File: src/rtl/sw_debounce_pkg.sv
// Shared types and constants for the four-channel switch debouncer.
package sw_debounce_pkg;

    typedef enum logic {
        STABLE   = 1'b0,
        COUNTING = 1'b1
    } db_state_t;

    localparam int NUM_CH = 4;

endpackage

File: src/rtl/debounce_channel.sv
// One switch channel: 2-flop synchronizer, counter-qualified debounce FSM, optional rise pulse.
// Optional feature macro: SW_EDGE_PULSE_EN (registered one-cycle pulse on each accepted 0->1).
module debounce_channel
    import sw_debounce_pkg::*;
#(
    parameter int CNT_W           = 16,
    parameter int DEBOUNCE_CYCLES = 50000
) (
    input  logic clk,
    input  logic rst,
    input  logic sw_in,
    output logic sw_db,
    output logic sw_rise,
    output logic sw_busy
);

    if ((DEBOUNCE_CYCLES < 2) ||
        (longint'(DEBOUNCE_CYCLES) > ((64'sd1 <<< CNT_W) - 64'sd1))) begin : g_param_check
        $error("debounce_channel: DEBOUNCE_CYCLES must lie in 2 .. 2**CNT_W-1");
    end

    localparam logic [CNT_W-1:0] TERMINAL = CNT_W'(DEBOUNCE_CYCLES - 1);

    logic             s1;
    logic             s2;
    db_state_t        state;
    db_state_t        state_nxt;
    logic [CNT_W-1:0] count;
    logic [CNT_W-1:0] count_nxt;
    logic             db_nxt;

    // Synchronizer: the FSM below only ever looks at s2.
    always_ff @(posedge clk) begin
        if (rst) begin
            s1 <= 1'b0;
            s2 <= 1'b0;
        end else begin
            s1 <= sw_in;
            s2 <= s1;
        end
    end

    always_ff @(posedge clk) begin
        if (rst) begin
            state <= STABLE;
            count <= '0;
            sw_db <= 1'b0;
        end else begin
            state <= state_nxt;
            count <= count_nxt;
            sw_db <= db_nxt;
        end
    end

    // Any sample matching the current level aborts the run, so a new level needs
    // DEBOUNCE_CYCLES consecutive disagreeing samples.
    always_comb begin
        state_nxt = state;
        count_nxt = count;
        db_nxt    = sw_db;
        unique case (state)
            STABLE: begin
                if (s2 != sw_db) begin
                    state_nxt = COUNTING;
                    count_nxt = CNT_W'(1);
                end else begin
                    count_nxt = '0;
                end
            end
            COUNTING: begin
                if (s2 == sw_db) begin
                    state_nxt = STABLE;
                    count_nxt = '0;
                end else if (count == TERMINAL) begin
                    db_nxt    = s2;
                    state_nxt = STABLE;
                    count_nxt = '0;
                end else begin
                    count_nxt = count + CNT_W'(1);
                end
            end
            default: begin
                state_nxt = STABLE;
                count_nxt = '0;
            end
        endcase
    end

    assign sw_busy = (state == COUNTING);

`ifdef SW_EDGE_PULSE_EN
    // Registered alongside sw_db so the pulse lines up with the first cycle it reads 1.
    always_ff @(posedge clk) begin
        if (rst) begin
            sw_rise <= 1'b0;
        end else begin
            sw_rise <= db_nxt & ~sw_db;
        end
    end
`else
    assign sw_rise = 1'b0;
`endif

endmodule

File: src/rtl/sw_debounce_4ch.sv
// Four independent debounced switch inputs feeding the AND stage (sw_db[0..3] -> A, B, C, D).
// Optional feature macro: SW_EDGE_PULSE_EN enables the sw_rise pulses; otherwise sw_rise is 0.
module sw_debounce_4ch
    import sw_debounce_pkg::*;
#(
    parameter int CNT_W           = 16,
    parameter int DEBOUNCE_CYCLES = 50000
) (
    input  logic              clk,
    input  logic              rst,
    input  logic [NUM_CH-1:0] sw_in,
    output logic [NUM_CH-1:0] sw_db,
    output logic [NUM_CH-1:0] sw_rise,
    output logic [NUM_CH-1:0] sw_busy
);

    for (genvar i = 0; i < NUM_CH; i++) begin : g_ch
        debounce_channel #(
            .CNT_W           (CNT_W),
            .DEBOUNCE_CYCLES (DEBOUNCE_CYCLES)
        ) u_ch (
            .clk     (clk),
            .rst     (rst),
            .sw_in   (sw_in[i]),
            .sw_db   (sw_db[i]),
            .sw_rise (sw_rise[i]),
            .sw_busy (sw_busy[i])
        );
    end

endmodule

File: config.mk
export PLATFORM = ihp-sg13g2
export DESIGN_NAME = sw_debounce_4ch
export DESIGN_NICKNAME = d
export VERILOG_FILES = /design/src/rtl/sw_debounce_pkg.sv /design/src/rtl/debounce_channel.sv /design/src/rtl/sw_debounce_4ch.sv
export SDC_FILE = /design/constraint.sdc
export NUM_CORES = 1
export LEC_CHECK = 0
export ABC_AREA = 1
export BUFFER_PORTS_ARGS = -buffer_cell sg13g2_buf_2
export CELL_PAD_IN_SITES_DETAIL_PLACEMENT = 2
export CELL_PAD_IN_SITES_GLOBAL_PLACEMENT = 2
export CORE_MARGIN = 25
export CORE_UTILIZATION = 41
export CTS_BUF_LIST = sg13g2_buf_4 sg13g2_buf_8 sg13g2_buf_16
export DETAILED_ROUTE_END_ITERATION = 6
export PLACE_DENSITY = 0.85
export SLEW_MARGIN = 15
export SYNTH_ARGS = -nofsm -noshare
export SYNTH_HDL_FRONTEND = slang
export SYNTH_HIERARCHICAL = 1
export SYNTH_SLANG_ARGS = --single-unit
File: constraint.sdc
create_clock -name clk -period 1.5 [get_ports clk]
set_input_delay 0 -clock clk [delete_from_list [all_inputs] [get_ports clk]]
set_output_delay 0 -clock clk [all_outputs]
set_load 0.005 [all_outputs]
==> results of run 1 <==
## layer usage
| layer | up-vias | part of all wire, % | wire length, microns |
|---|---|---|---|
| Metal1 | 1649 | - | - |
| Metal3 | 12 | 36 | 5070 |
| Metal5 | - | 0 | 0 |
| Metal2 | 1430 | 63 | 8840 |
| Metal4 | 0 | 0.50 | 70 |
## kinds of logic after synthesis
kind of cell           Yosys count
AND/OR/NAND/NOR                252
flip-flops                      80
other                            8
AO/OA/AOI/OAI                    4
buffers and inverters           80
XOR/XNOR                         4
## what timing repair did
item,CTS,global route
setup buffers,0,38
hold buffers,9,0
gates resized for setup,0,8
hold endpoints to repair,25,0
setup endpoints to repair,0,44
## Yosys cell counts, types with 8 or more instances
library cell  number
nor2_1            92
dfrbpq_1          80
inv_1             68
nor3_1            56
nand2_1           20
nor3_2            20
nand2_2           12
nand3_1           12
nand4_1           12
buf_1              8
nor2b_1            8
nor4_1             8
## path summary, 6_finish.rpt
check / from / endpoint / cells after the start
worst min register to register: g_ch[2].u_ch/s1$_SDFF_PP0_ / g_ch[2].u_ch/s2$_SDFF_PP0_ / 1
worst min-delay path: rst / g_ch[3].u_ch/s2$_SDFF_PP0_ / 3
worst max-delay path: g_ch[0].u_ch/count[2]$_SDFF_PP0_ / g_ch[0].u_ch/count[15]$_SDFF_PP0_ / 10
worst max register to register: g_ch[0].u_ch/count[2]$_SDFF_PP0_ / g_ch[0].u_ch/count[15]$_SDFF_PP0_ / 10
## critical path, delay by kind of cell, from the launching register on
kind | cells | cell delay [ns]
and+or+nand+nor | 8 | 0.94
DFF | 1 | 0.21
buffers and inverters | 2 | 0.22
## where the power goes
group          switching [W]  internal [W]
Combinational      0.0000426     0.0000265
Clock               0.000685       0.00163
Sequential        0.00000592       0.00290
## through the flow
step | TNS [ns] | std cells | util, % | power (W)
2_1_floorplan | 0 | 504 | - | 0.00297
4_1_cts | 0 | 545 | 52.5 | 0.00530
3_5_place_dp | 0 | 519 | 47.0 | 0.00298
6_report | 0 | 583 | 54.5 | 0.00529
3_3_place_gp | 0 | 519 | 47.0 | 0.00298
5_1_grt | -2.01 | 583 | 54.5 | 0.00541
## layout make-up
cell class                 instances  area (sq um)  share of cell area [%]
timing repair buffer              70           635                    7.26
clock buffer                      17           740                    8.46
sequential                        80          3920                    44.8
tie                               84           610                    6.97
multi-input combinational        260          2450                    27.9
inverter                          72           401                    4.58
## state kept, by name, summed over array words and instances (netlist names)
register,count
g_ch.u_ch/s1,4
g_ch.u_ch/count,64
g_ch.u_ch/sw_busy,4
g_ch.u_ch/s2,4
g_ch.u_ch/sw_db,4
==> results.sh, run 1 <==
export IMPL_dieArea_sq_um=32100
export IMPL_dp_hpwl_microns=8770
export IMPL_grt_pass1_wl_microns=19800
export IMPL_cts_buffers=17
export IMPL_synth_comb_area_leader="simple AND/OR/NAND/NOR gates"
export IMPL_worstHoldPathType="in -> reg"
export IMPL_die_w_microns=179
export IMPL_antenna_cells=0
export IMPL_clkTransAtPathRegs_ns=0.04
export IMPL_worst_pin_slew_ns=0.327
export IMPL_ant_nets=0
export IMPL_metal2_usage_pct=14.4
export IMPL_ys_types=20
export IMPL_drt_pass1_iterations=4
export IMPL_finalCriticalPeriod_ns=1.49
export IMPL_vias=3091
export IMPL_nets=591
export IMPL_gp_congestion=0.450
export IMPL_synth_warnings=7
export IMPL_synth_xor_area_share_pct=0.847
export IMPL_postPlaceCellArea_sq_um=7540
export IMPL_cts_tree="built"
export IMPL_design_area_sq_um=8750
export IMPL_finalHoldViolCount=0
export IMPL_drt_wl_total_microns=14000
export IMPL_setup_viol=0
export IMPL_crit_chain="inv_1 -> nor3_2 -> nand4_1 -> buf_2 -> nor3_2 -> nand3_1 -> nor3_2 -> nand2_2 -> nand2b_2 -> nor2b_2"
export IMPL_critPathKind="reg -> reg"
export IMPL_rrSetupSlack_ns=0.009
export IMPL_syn_inst=428
export IMPL_violations="fanout limit"
export IMPL_critPathSlowestCell="dfrbpq_1"
export IMPL_finalMaxSlewViolations=0
export IMPL_syn_to_final_growth_pct=27.8
export IMPL_fmax_mhz=670
export IMPL_drc=0
export IMPL_critPathArrivalTime_ns=1.82
export IMPL_ctsLongestPathBuffers=2
export IMPL_grt_busiest_layer="Metal2"
export IMPL_crit_required_ns=1.83
export IMPL_final_common_cell="nor2_1"
export IMPL_start_util_pct=42.7
export IMPL_overflow=0
export IMPL_synth_area_top_cells="dfrbpq_1, nor2_1, nor3_1, inv_1, nor3_2"
export IMPL_io_buffers=13
export IMPL_grt_pass1_vias=3250
export IMPL_synth_compound_area_share_pct=0.530
export IMPL_layout_common_cells="nor2_1, tiehi, dfrbpq_1"
export IMPL_syn_area_sq_um=6850
export IMPL_setup_ws_ns=0.00857
export IMPL_drt_iter0_drc=100
export IMPL_run_status="complete, but fails checks"
export IMPL_yosys_area_top_type="dfrbpq_1"
export IMPL_clk_latency_ns=0.46
export IMPL_std_cell_rows=33
export IMPL_root_buffer="buf_4"
export IMPL_dieHeight_microns=179
export IMPL_startpoint_type="flip-flop"
export IMPL_core_area_sq_um=16000
export IMPL_seq_area_frac_synth_pct=57.2
export IMPL_path_max_fanout=4
export IMPL_use_metal3_pct=7.85
export IMPL_ys_ff_latch=80
export IMPL_yosysTopAreaCellShare_pct=57.2
export IMPL_fillCellCount=998
export IMPL_drv_cap=0
export IMPL_synth_area_mux_share_pct=0
export IMPL_grt_max_degree=17
export IMPL_drive_above_1_share_pct=16.0
export IMPL_ios=18
export IMPL_htreeDepth=4
export IMPL_clock_sinks=80
export IMPL_period_share_pct=99.4
export IMPL_rsz0062_at_grt="yes"
export IMPL_synthSimpleGateAreaFrac_pct=33.9
export IMPL_syn_area_per_cell_sq_um=16.0
export IMPL_critPathCaptureType="flip-flop"
export IMPL_crit_top_cell="nor3_2"
export IMPL_whs_ns=0.0897
export IMPL_avgViaCountPerCell=5.30
export IMPL_skew_ns=0.00610
export IMPL_p_per_area_nw_per_um2=604
export IMPL_synth_ff_type="dfrbpq_1"
export IMPL_p_leak_nw=489
export IMPL_vdd_ir_drop_max_mv=3.51
export IMPL_drv_fanout=1
export IMPL_dp_slack_ns=0.0895
export IMPL_wire_per_inst_microns=24.0
export IMPL_grt_metal4_usage_pct=0
export IMPL_taps=0
export IMPL_antenna_found_initial=0
export IMPL_slew_headroom_pct=87.0
export IMPL_track_usage_pct=5.38
export IMPL_max_stage_delay_ns=0.21
(Power assumes the default switching activity.)
==> run 2: changes to the inputs <==
Settings changed: CORE_UTILIZATION 41 to 44, PLACE_DENSITY 0.85 to 0.9.
Clock period 1.5 ns to 1.83 ns, I/O delays scaled along.
==> results.sh, run 2 (synthesis results as in run 1) <==
export IMPL_worst_pin_slew_ns=0.343
export IMPL_drive_above_1_share_pct=13.9
export IMPL_power_internal_w=0.00373
export IMPL_htreeDepth=4
export IMPL_max_stage_delay_ns=0.32
export IMPL_antenna_found_initial=0
export IMPL_critPathSlowestCell="nand4_1"
export IMPL_cts_setup_buffers=0
export IMPL_grt_max_degree=17
export IMPL_track_usage_pct=6.80
export IMPL_layout_common_cells="nor2_1, dfrbpq_1, tiehi"
export IMPL_period_share_pct=91.8
export IMPL_start_util_pct=45.6
export IMPL_worstHoldPathType="in -> reg"
export IMPL_ios=18
export IMPL_grt_pass1_vias=3386
export IMPL_drv_cap=0
export IMPL_clock_sinks=80
export IMPL_switchingPower_w=0.000603
export IMPL_cp_num_buf_inv=2
export IMPL_antenna_cells=0
export IMPL_grt_pass1_wl_microns=23500
export IMPL_avgViaCountPerCell=5.75
export IMPL_combinationalPowerShare_pct=1.3
export IMPL_setup_viol=0
export IMPL_ant_nets=0
export IMPL_final_common_cell="nor2_1"
export IMPL_gp_congestion=0.481
export IMPL_p_leak_nw=446
export IMPL_wire_per_inst_microns=26.9
export IMPL_largest_register="g_ch.u_ch/count"
export IMPL_finalCriticalPeriod_ns=1.68
export IMPL_taps=0
export IMPL_drc=0
export IMPL_io_buffers=13
export IMPL_drt_wl_total_microns=14500
export IMPL_drt_pass1_iterations=4
export IMPL_fin_tns_setup_ns=0
export IMPL_vias=3106
export IMPL_critPathCaptureType="flip-flop"
export IMPL_finalHoldViolCount=0
export IMPL_critPathArrivalTime_ns=2.00
export IMPL_p_total_w=0.00433
export IMPL_dp_hpwl_microns=8820
export IMPL_clk_latency_ns=0.46
export IMPL_cp_top_family="simple AND/OR/NAND/NOR gates"
export IMPL_root_buffer="buf_4"
export IMPL_path_max_fanout=4
export IMPL_slew_headroom_pct=86.3
export IMPL_drt_iter0_drc=217
export IMPL_vdd_ir_drop_max_mv=32.8
export IMPL_finalMaxSlewViolations=0
export IMPL_crit_chain="inv_1 -> nor3_2 -> nand4_1 -> nor3_2 -> nand2_1 -> inv_2 -> nand2_2 -> nor2_1 -> nor2_1 -> nor3_1"
export IMPL_overflow=0
export IMPL_p_clk_share_pct=43.8
export IMPL_fmax_mhz=595
export IMPL_violations="fanout limit"
export IMPL_clkTransAtPathRegs_ns=0.04
export IMPL_startpoint_type="flip-flop"
export IMPL_run_status="complete, but fails checks"
export IMPL_critPathKind="reg -> reg"
export IMPL_core_area_sq_um=15000
export IMPL_crit_required_ns=2.15
export IMPL_drv_fanout=1
export IMPL_ctsLongestPathBuffers=2
export IMPL_syn_to_final_growth_pct=22.3
export IMPL_nets=548
export IMPL_seq_power_share_pct=54.9
export IMPL_skew_ns=0.00386
export IMPL_cts_buffers=17
export IMPL_p_per_area_nw_per_um2=517
export IMPL_largest_register_ffs=64
export IMPL_swShare_pct=13.9
export IMPL_dieHeight_microns=175
export IMPL_cts_tree="built"
export IMPL_std_cell_rows=32
export IMPL_dieArea_sq_um=30500
export IMPL_rsz0062_at_grt="no"
export IMPL_die_w_microns=175
==> run 2: cell types whose count changed in the layout (fill, tap and decap cells not counted), sizes merged <==
cell	delta
buf	-42
dlygate4sd3	-1
==> run 2: metal layers <==
| layer | wire length, microns | vias up | global-route usage, % |
|---|---|---|---|
| Metal1 | - | 1566 | - |
| Metal2 | 9160 | 1474 | 20.3 |
| Metal3 | 4900 | 66 | 8.15 |
| Metal4 | 480 | 0 | 0.189 |
| Metal5 | 0 | - | 0 |
==> run 2: through the flow <==
step           setup WS [ns]  std cells  instance area [sq um]  hold WS, ns  utilization [%]
4_1_cts                0.245        540                   8380       0.0707             55.7
5_1_grt               0.0126        540                   8380       0.0831             55.7
3_3_place_gp           0.440        515                   7510        0.153             49.9
6_report               0.150        540                   8380       0.0836             55.7
3_5_place_dp           0.362        515                   7510        0.161             49.9
2_1_floorplan          0.613        504                   7400       0.0528                -
==> run 2: path summary, 6_finish.rpt <==
path | start | endpoint | slack, ns | depth (start not counted)
max | g_ch[1].u_ch/count[2]$_SDFF_PP0_ | g_ch[1].u_ch/count[12]$_SDFF_PP0_ | 0.15 | 10
min | sw_in[2] | g_ch[2].u_ch/s1$_SDFF_PP0_ | 0.08 | 3
max reg2reg | g_ch[1].u_ch/count[2]$_SDFF_PP0_ | g_ch[1].u_ch/count[12]$_SDFF_PP0_ | 0.15 | 10
min reg2reg | g_ch[2].u_ch/s1$_SDFF_PP0_ | g_ch[2].u_ch/s2$_SDFF_PP0_ | 0.26 | 1
==> run 2: power by group through the flow <==
stage / Sequential (W) / Clock, W / Combinational [W]
3_3_place_gp: 0.00241 / 0 / 0.0000370
2_1_floorplan: 0.00241 / 0 / 0.0000276
6_report: 0.00238 / 0.00190 / 0.0000564
4_1_cts: 0.00238 / 0.00192 / 0.0000489
3_5_place_dp: 0.00241 / 0 / 0.0000378
5_1_grt: 0.00238 / 0.00200 / 0.0000653
==> run 2: timing repair <==
item | 4_1_cts | 5_1_grt
gates resized for setup | 0 | 0
endpoints found under the hold margin | 19 | 0
hold buffers | 8 | 0
==> run 2: cell type report <==
cell class | count | area [sq um]
Fill cell | 926 | 6660
Sequential cell | 80 | 3920
Multi-Input combinational cell | 260 | 2420
Clock buffer | 17 | 740
Tie cell | 84 | 610
Inverter | 72 | 399
Timing Repair Buffer | 27 | 294
==> run 2: worst reg2reg max path, stage by stage (launching register included) <==
cell      delay (ns)
dfrbpq_1        0.21
inv_1           0.10
nor3_2          0.18
nand4_1         0.32
nor3_2          0.20
nand2_1         0.14
inv_2           0.07
nand2_2         0.08
nor2_1          0.12
nor2_1          0.06
nor3_1          0.08
==> run 3: changes to the inputs <==
==> constraint.sdc (replaced) <==
create_clock -name clk -period 1.83 [get_ports clk]
set_input_delay 0.366 -clock clk [delete_from_list [all_inputs] [get_ports clk]]
set_output_delay 0.366 -clock clk [all_outputs]
set_load 0.005 [all_outputs]
==> results.sh, run 3 (synthesis results as in run 1) <==
export IMPL_p_clk_share_pct=43.8
export IMPL_root_buffer="buf_4"
export IMPL_power_internal_w=0.00372
export IMPL_track_usage_pct=6.36
export IMPL_placed_cells=519
export IMPL_critPathCaptureType="flip-flop"
export IMPL_clock_sinks=80
export IMPL_largest_register="g_ch.u_ch/count"
export IMPL_holdPathStages=2
export IMPL_cp_top_family="simple AND/OR/NAND/NOR gates"
export IMPL_startpoint_type="flip-flop"
export IMPL_std_cell_rows=32
export IMPL_final_common_cell="nor2_1"
export IMPL_htreeDepth=4
export IMPL_drc=0
export IMPL_ios=18
export IMPL_combinationalPowerShare_pct=1.1
export IMPL_antenna_found_initial=0
export IMPL_drv_cap=0
export IMPL_crit_required_ns=2.16
export IMPL_layout_common_cells="nor2_1, dfrbpq_1, tiehi"
export IMPL_p_per_area_nw_per_um2=522
export IMPL_violations="fanout limit"
export IMPL_finalHoldViolCount=0
export IMPL_ctsLongestPathBuffers=2
export IMPL_crit_chain="nand2_2 -> nor3_2 -> nand4_1 -> nor3_2 -> nand2_1 -> inv_2 -> nand2_2 -> nor2_1 -> nor2_1 -> nor3_1"
export IMPL_fmax_mhz=623
export IMPL_drive_above_1_share_pct=13.8
export IMPL_grt_pass1_wl_microns=22100
export IMPL_holdCritStartpoint="sw_in[1]"
export IMPL_rrSetupSlack_ns=0.22
export IMPL_period_share_pct=87.7
export IMPL_avgViaCountPerCell=5.53
export IMPL_ant_nets=0
export IMPL_overflow=0
export IMPL_cts_tree="built"
export IMPL_fillCellCount=924
export IMPL_whs_ns=0.0641
export IMPL_min_to="g_ch[1].u_ch/s1$_SDFF_PP0_"
export IMPL_gp_congestion=0.479
export IMPL_slew_headroom_pct=86.5
export IMPL_drt_pass1_iterations=4
export IMPL_dieHeight_microns=175
export IMPL_route_metal4_wl_microns=314
export IMPL_cp_num_buf_inv=1
export IMPL_drt_wl_total_microns=13500
export IMPL_seq_power_share_pct=55.1
export IMPL_r2r_worst_path_cells=10
export IMPL_wire_per_inst_microns=25.1
export IMPL_nets=544
export IMPL_finalCriticalPeriod_ns=1.61
export IMPL_fin_tns_setup_ns=0
export IMPL_rsz0062_at_grt="no"
export IMPL_wl_metal3_microns=4650
export IMPL_worstHoldPathType="in -> reg"
export IMPL_die_w_microns=175
export IMPL_vias=2966
export IMPL_core_area_sq_um=15000
export IMPL_dieArea_sq_um=30500
export IMPL_antenna_cells=0
export IMPL_syn_to_final_growth_pct=20.8
export IMPL_critPathKind="reg -> reg"
export IMPL_cts_hold_buffers=0
export IMPL_switchingPower_w=0.000597
export IMPL_start_util_pct=45.6
export IMPL_drt_iter0_drc=124
export IMPL_finalMaxSlewViolations=0
export IMPL_critPathArrivalTime_ns=1.93
export IMPL_cts_setup_buffers=0
export IMPL_run_status="complete, but fails checks"
export IMPL_skew_ns=0.0129
export IMPL_largest_register_ffs=64
export IMPL_post_cts_resized=0
export IMPL_r2r_end="g_ch[2].u_ch/count[12]$_SDFF_PP0_"
export IMPL_clk_latency_ns=0.46
export IMPL_reg2reg_from="g_ch[2].u_ch/count[0]$_SDFF_PP0_"
export IMPL_wl_metal2_microns=8480
export IMPL_grt_pass1_vias=3280
export IMPL_io_buffers=13
export IMPL_dp_hpwl_microns=9150
export IMPL_taps=0
export IMPL_swShare_pct=13.8
export IMPL_clkTransAtPathRegs_ns=0.04
export IMPL_vdd_ir_drop_max_mv=12.8
export IMPL_cts_buffers=17
export IMPL_p_leak_nw=450
export IMPL_max_stage_delay_ns=0.33
export IMPL_worst_pin_slew_ns=0.339
export IMPL_fin_cells=536
export IMPL_critPathSlowestCell="nand4_1"
export IMPL_drv_fanout=1
export IMPL_setup_viol=0
export IMPL_path_max_fanout=4
export IMPL_grt_max_degree=17
## run 3: power groups by stage
| stage | clock [W] | sequential [W] | combinational, W |
|---|---|---|---|
| 2_1_floorplan | 0 | 0.00241 | 0.0000276 |
| 3_3_place_gp | 0 | 0.00241 | 0.0000377 |
| 3_5_place_dp | 0 | 0.00241 | 0.0000385 |
| 4_1_cts | 0.00193 | 0.00238 | 0.0000401 |
| 5_1_grt | 0.00200 | 0.00238 | 0.0000533 |
| 6_report | 0.00189 | 0.00238 | 0.0000461 |
## run 3: worst max path at each step
stage                                           startpoint                           endpoint  slack, ns  depth (start not counted)
final                     g_ch[2].u_ch/count[0]$_SDFF_PP0_  g_ch[2].u_ch/count[12]$_SDFF_PP0_       0.22                         10
after global placement    g_ch[3].u_ch/count[0]$_SDFF_PP0_  g_ch[3].u_ch/count[15]$_SDFF_PP0_       0.43                          9
after CTS                 g_ch[2].u_ch/count[0]$_SDFF_PP0_  g_ch[2].u_ch/count[12]$_SDFF_PP0_       0.24                         10
after floorplan           g_ch[0].u_ch/count[0]$_SDFF_PP0_  g_ch[0].u_ch/count[15]$_SDFF_PP0_       0.61                          9
after global routing      g_ch[1].u_ch/count[0]$_SDFF_PP0_  g_ch[1].u_ch/count[13]$_SDFF_PP0_       0.03                         10
after detailed placement  g_ch[2].u_ch/count[0]$_SDFF_PP0_  g_ch[2].u_ch/count[12]$_SDFF_PP0_       0.30                         10
## run 3: area by class of cell
cell class,count,area [sq um],area share [%]
Clock buffer,17,740,8.95
Inverter,72,399,4.82
Multi-Input combinational cell,260,2420,29.2
Sequential cell,80,3920,47.4
Tie cell,84,610,7.37
Timing Repair Buffer,23,191,2.30
## run 3: stage by stage
stage / setup slack (ns) / util [%] / total power [W] / instance area (sq um)
after detailed placement: 0.300 / 50.1 / 0.00245 / 7540
after global routing: 0.0287 / 55.0 / 0.00443 / 8280
final: 0.225 / 55.0 / 0.00432 / 8280
after floorplan: 0.613 / - / 0.00243 / 7400
after CTS: 0.237 / 55.0 / 0.00435 / 8280
after global placement: 0.427 / 50.1 / 0.00244 / 7540
## run 3: per-layer routing
metal | up-vias | global-route usage, % | part of all wire, %
Metal1 | 1558 | - | -
Metal5 | - | 0 | 0
Metal4 | 0 | 0.0871 | 2.3
Metal2 | 1366 | 18.7 | 63
Metal3 | 42 | 7.93 | 35
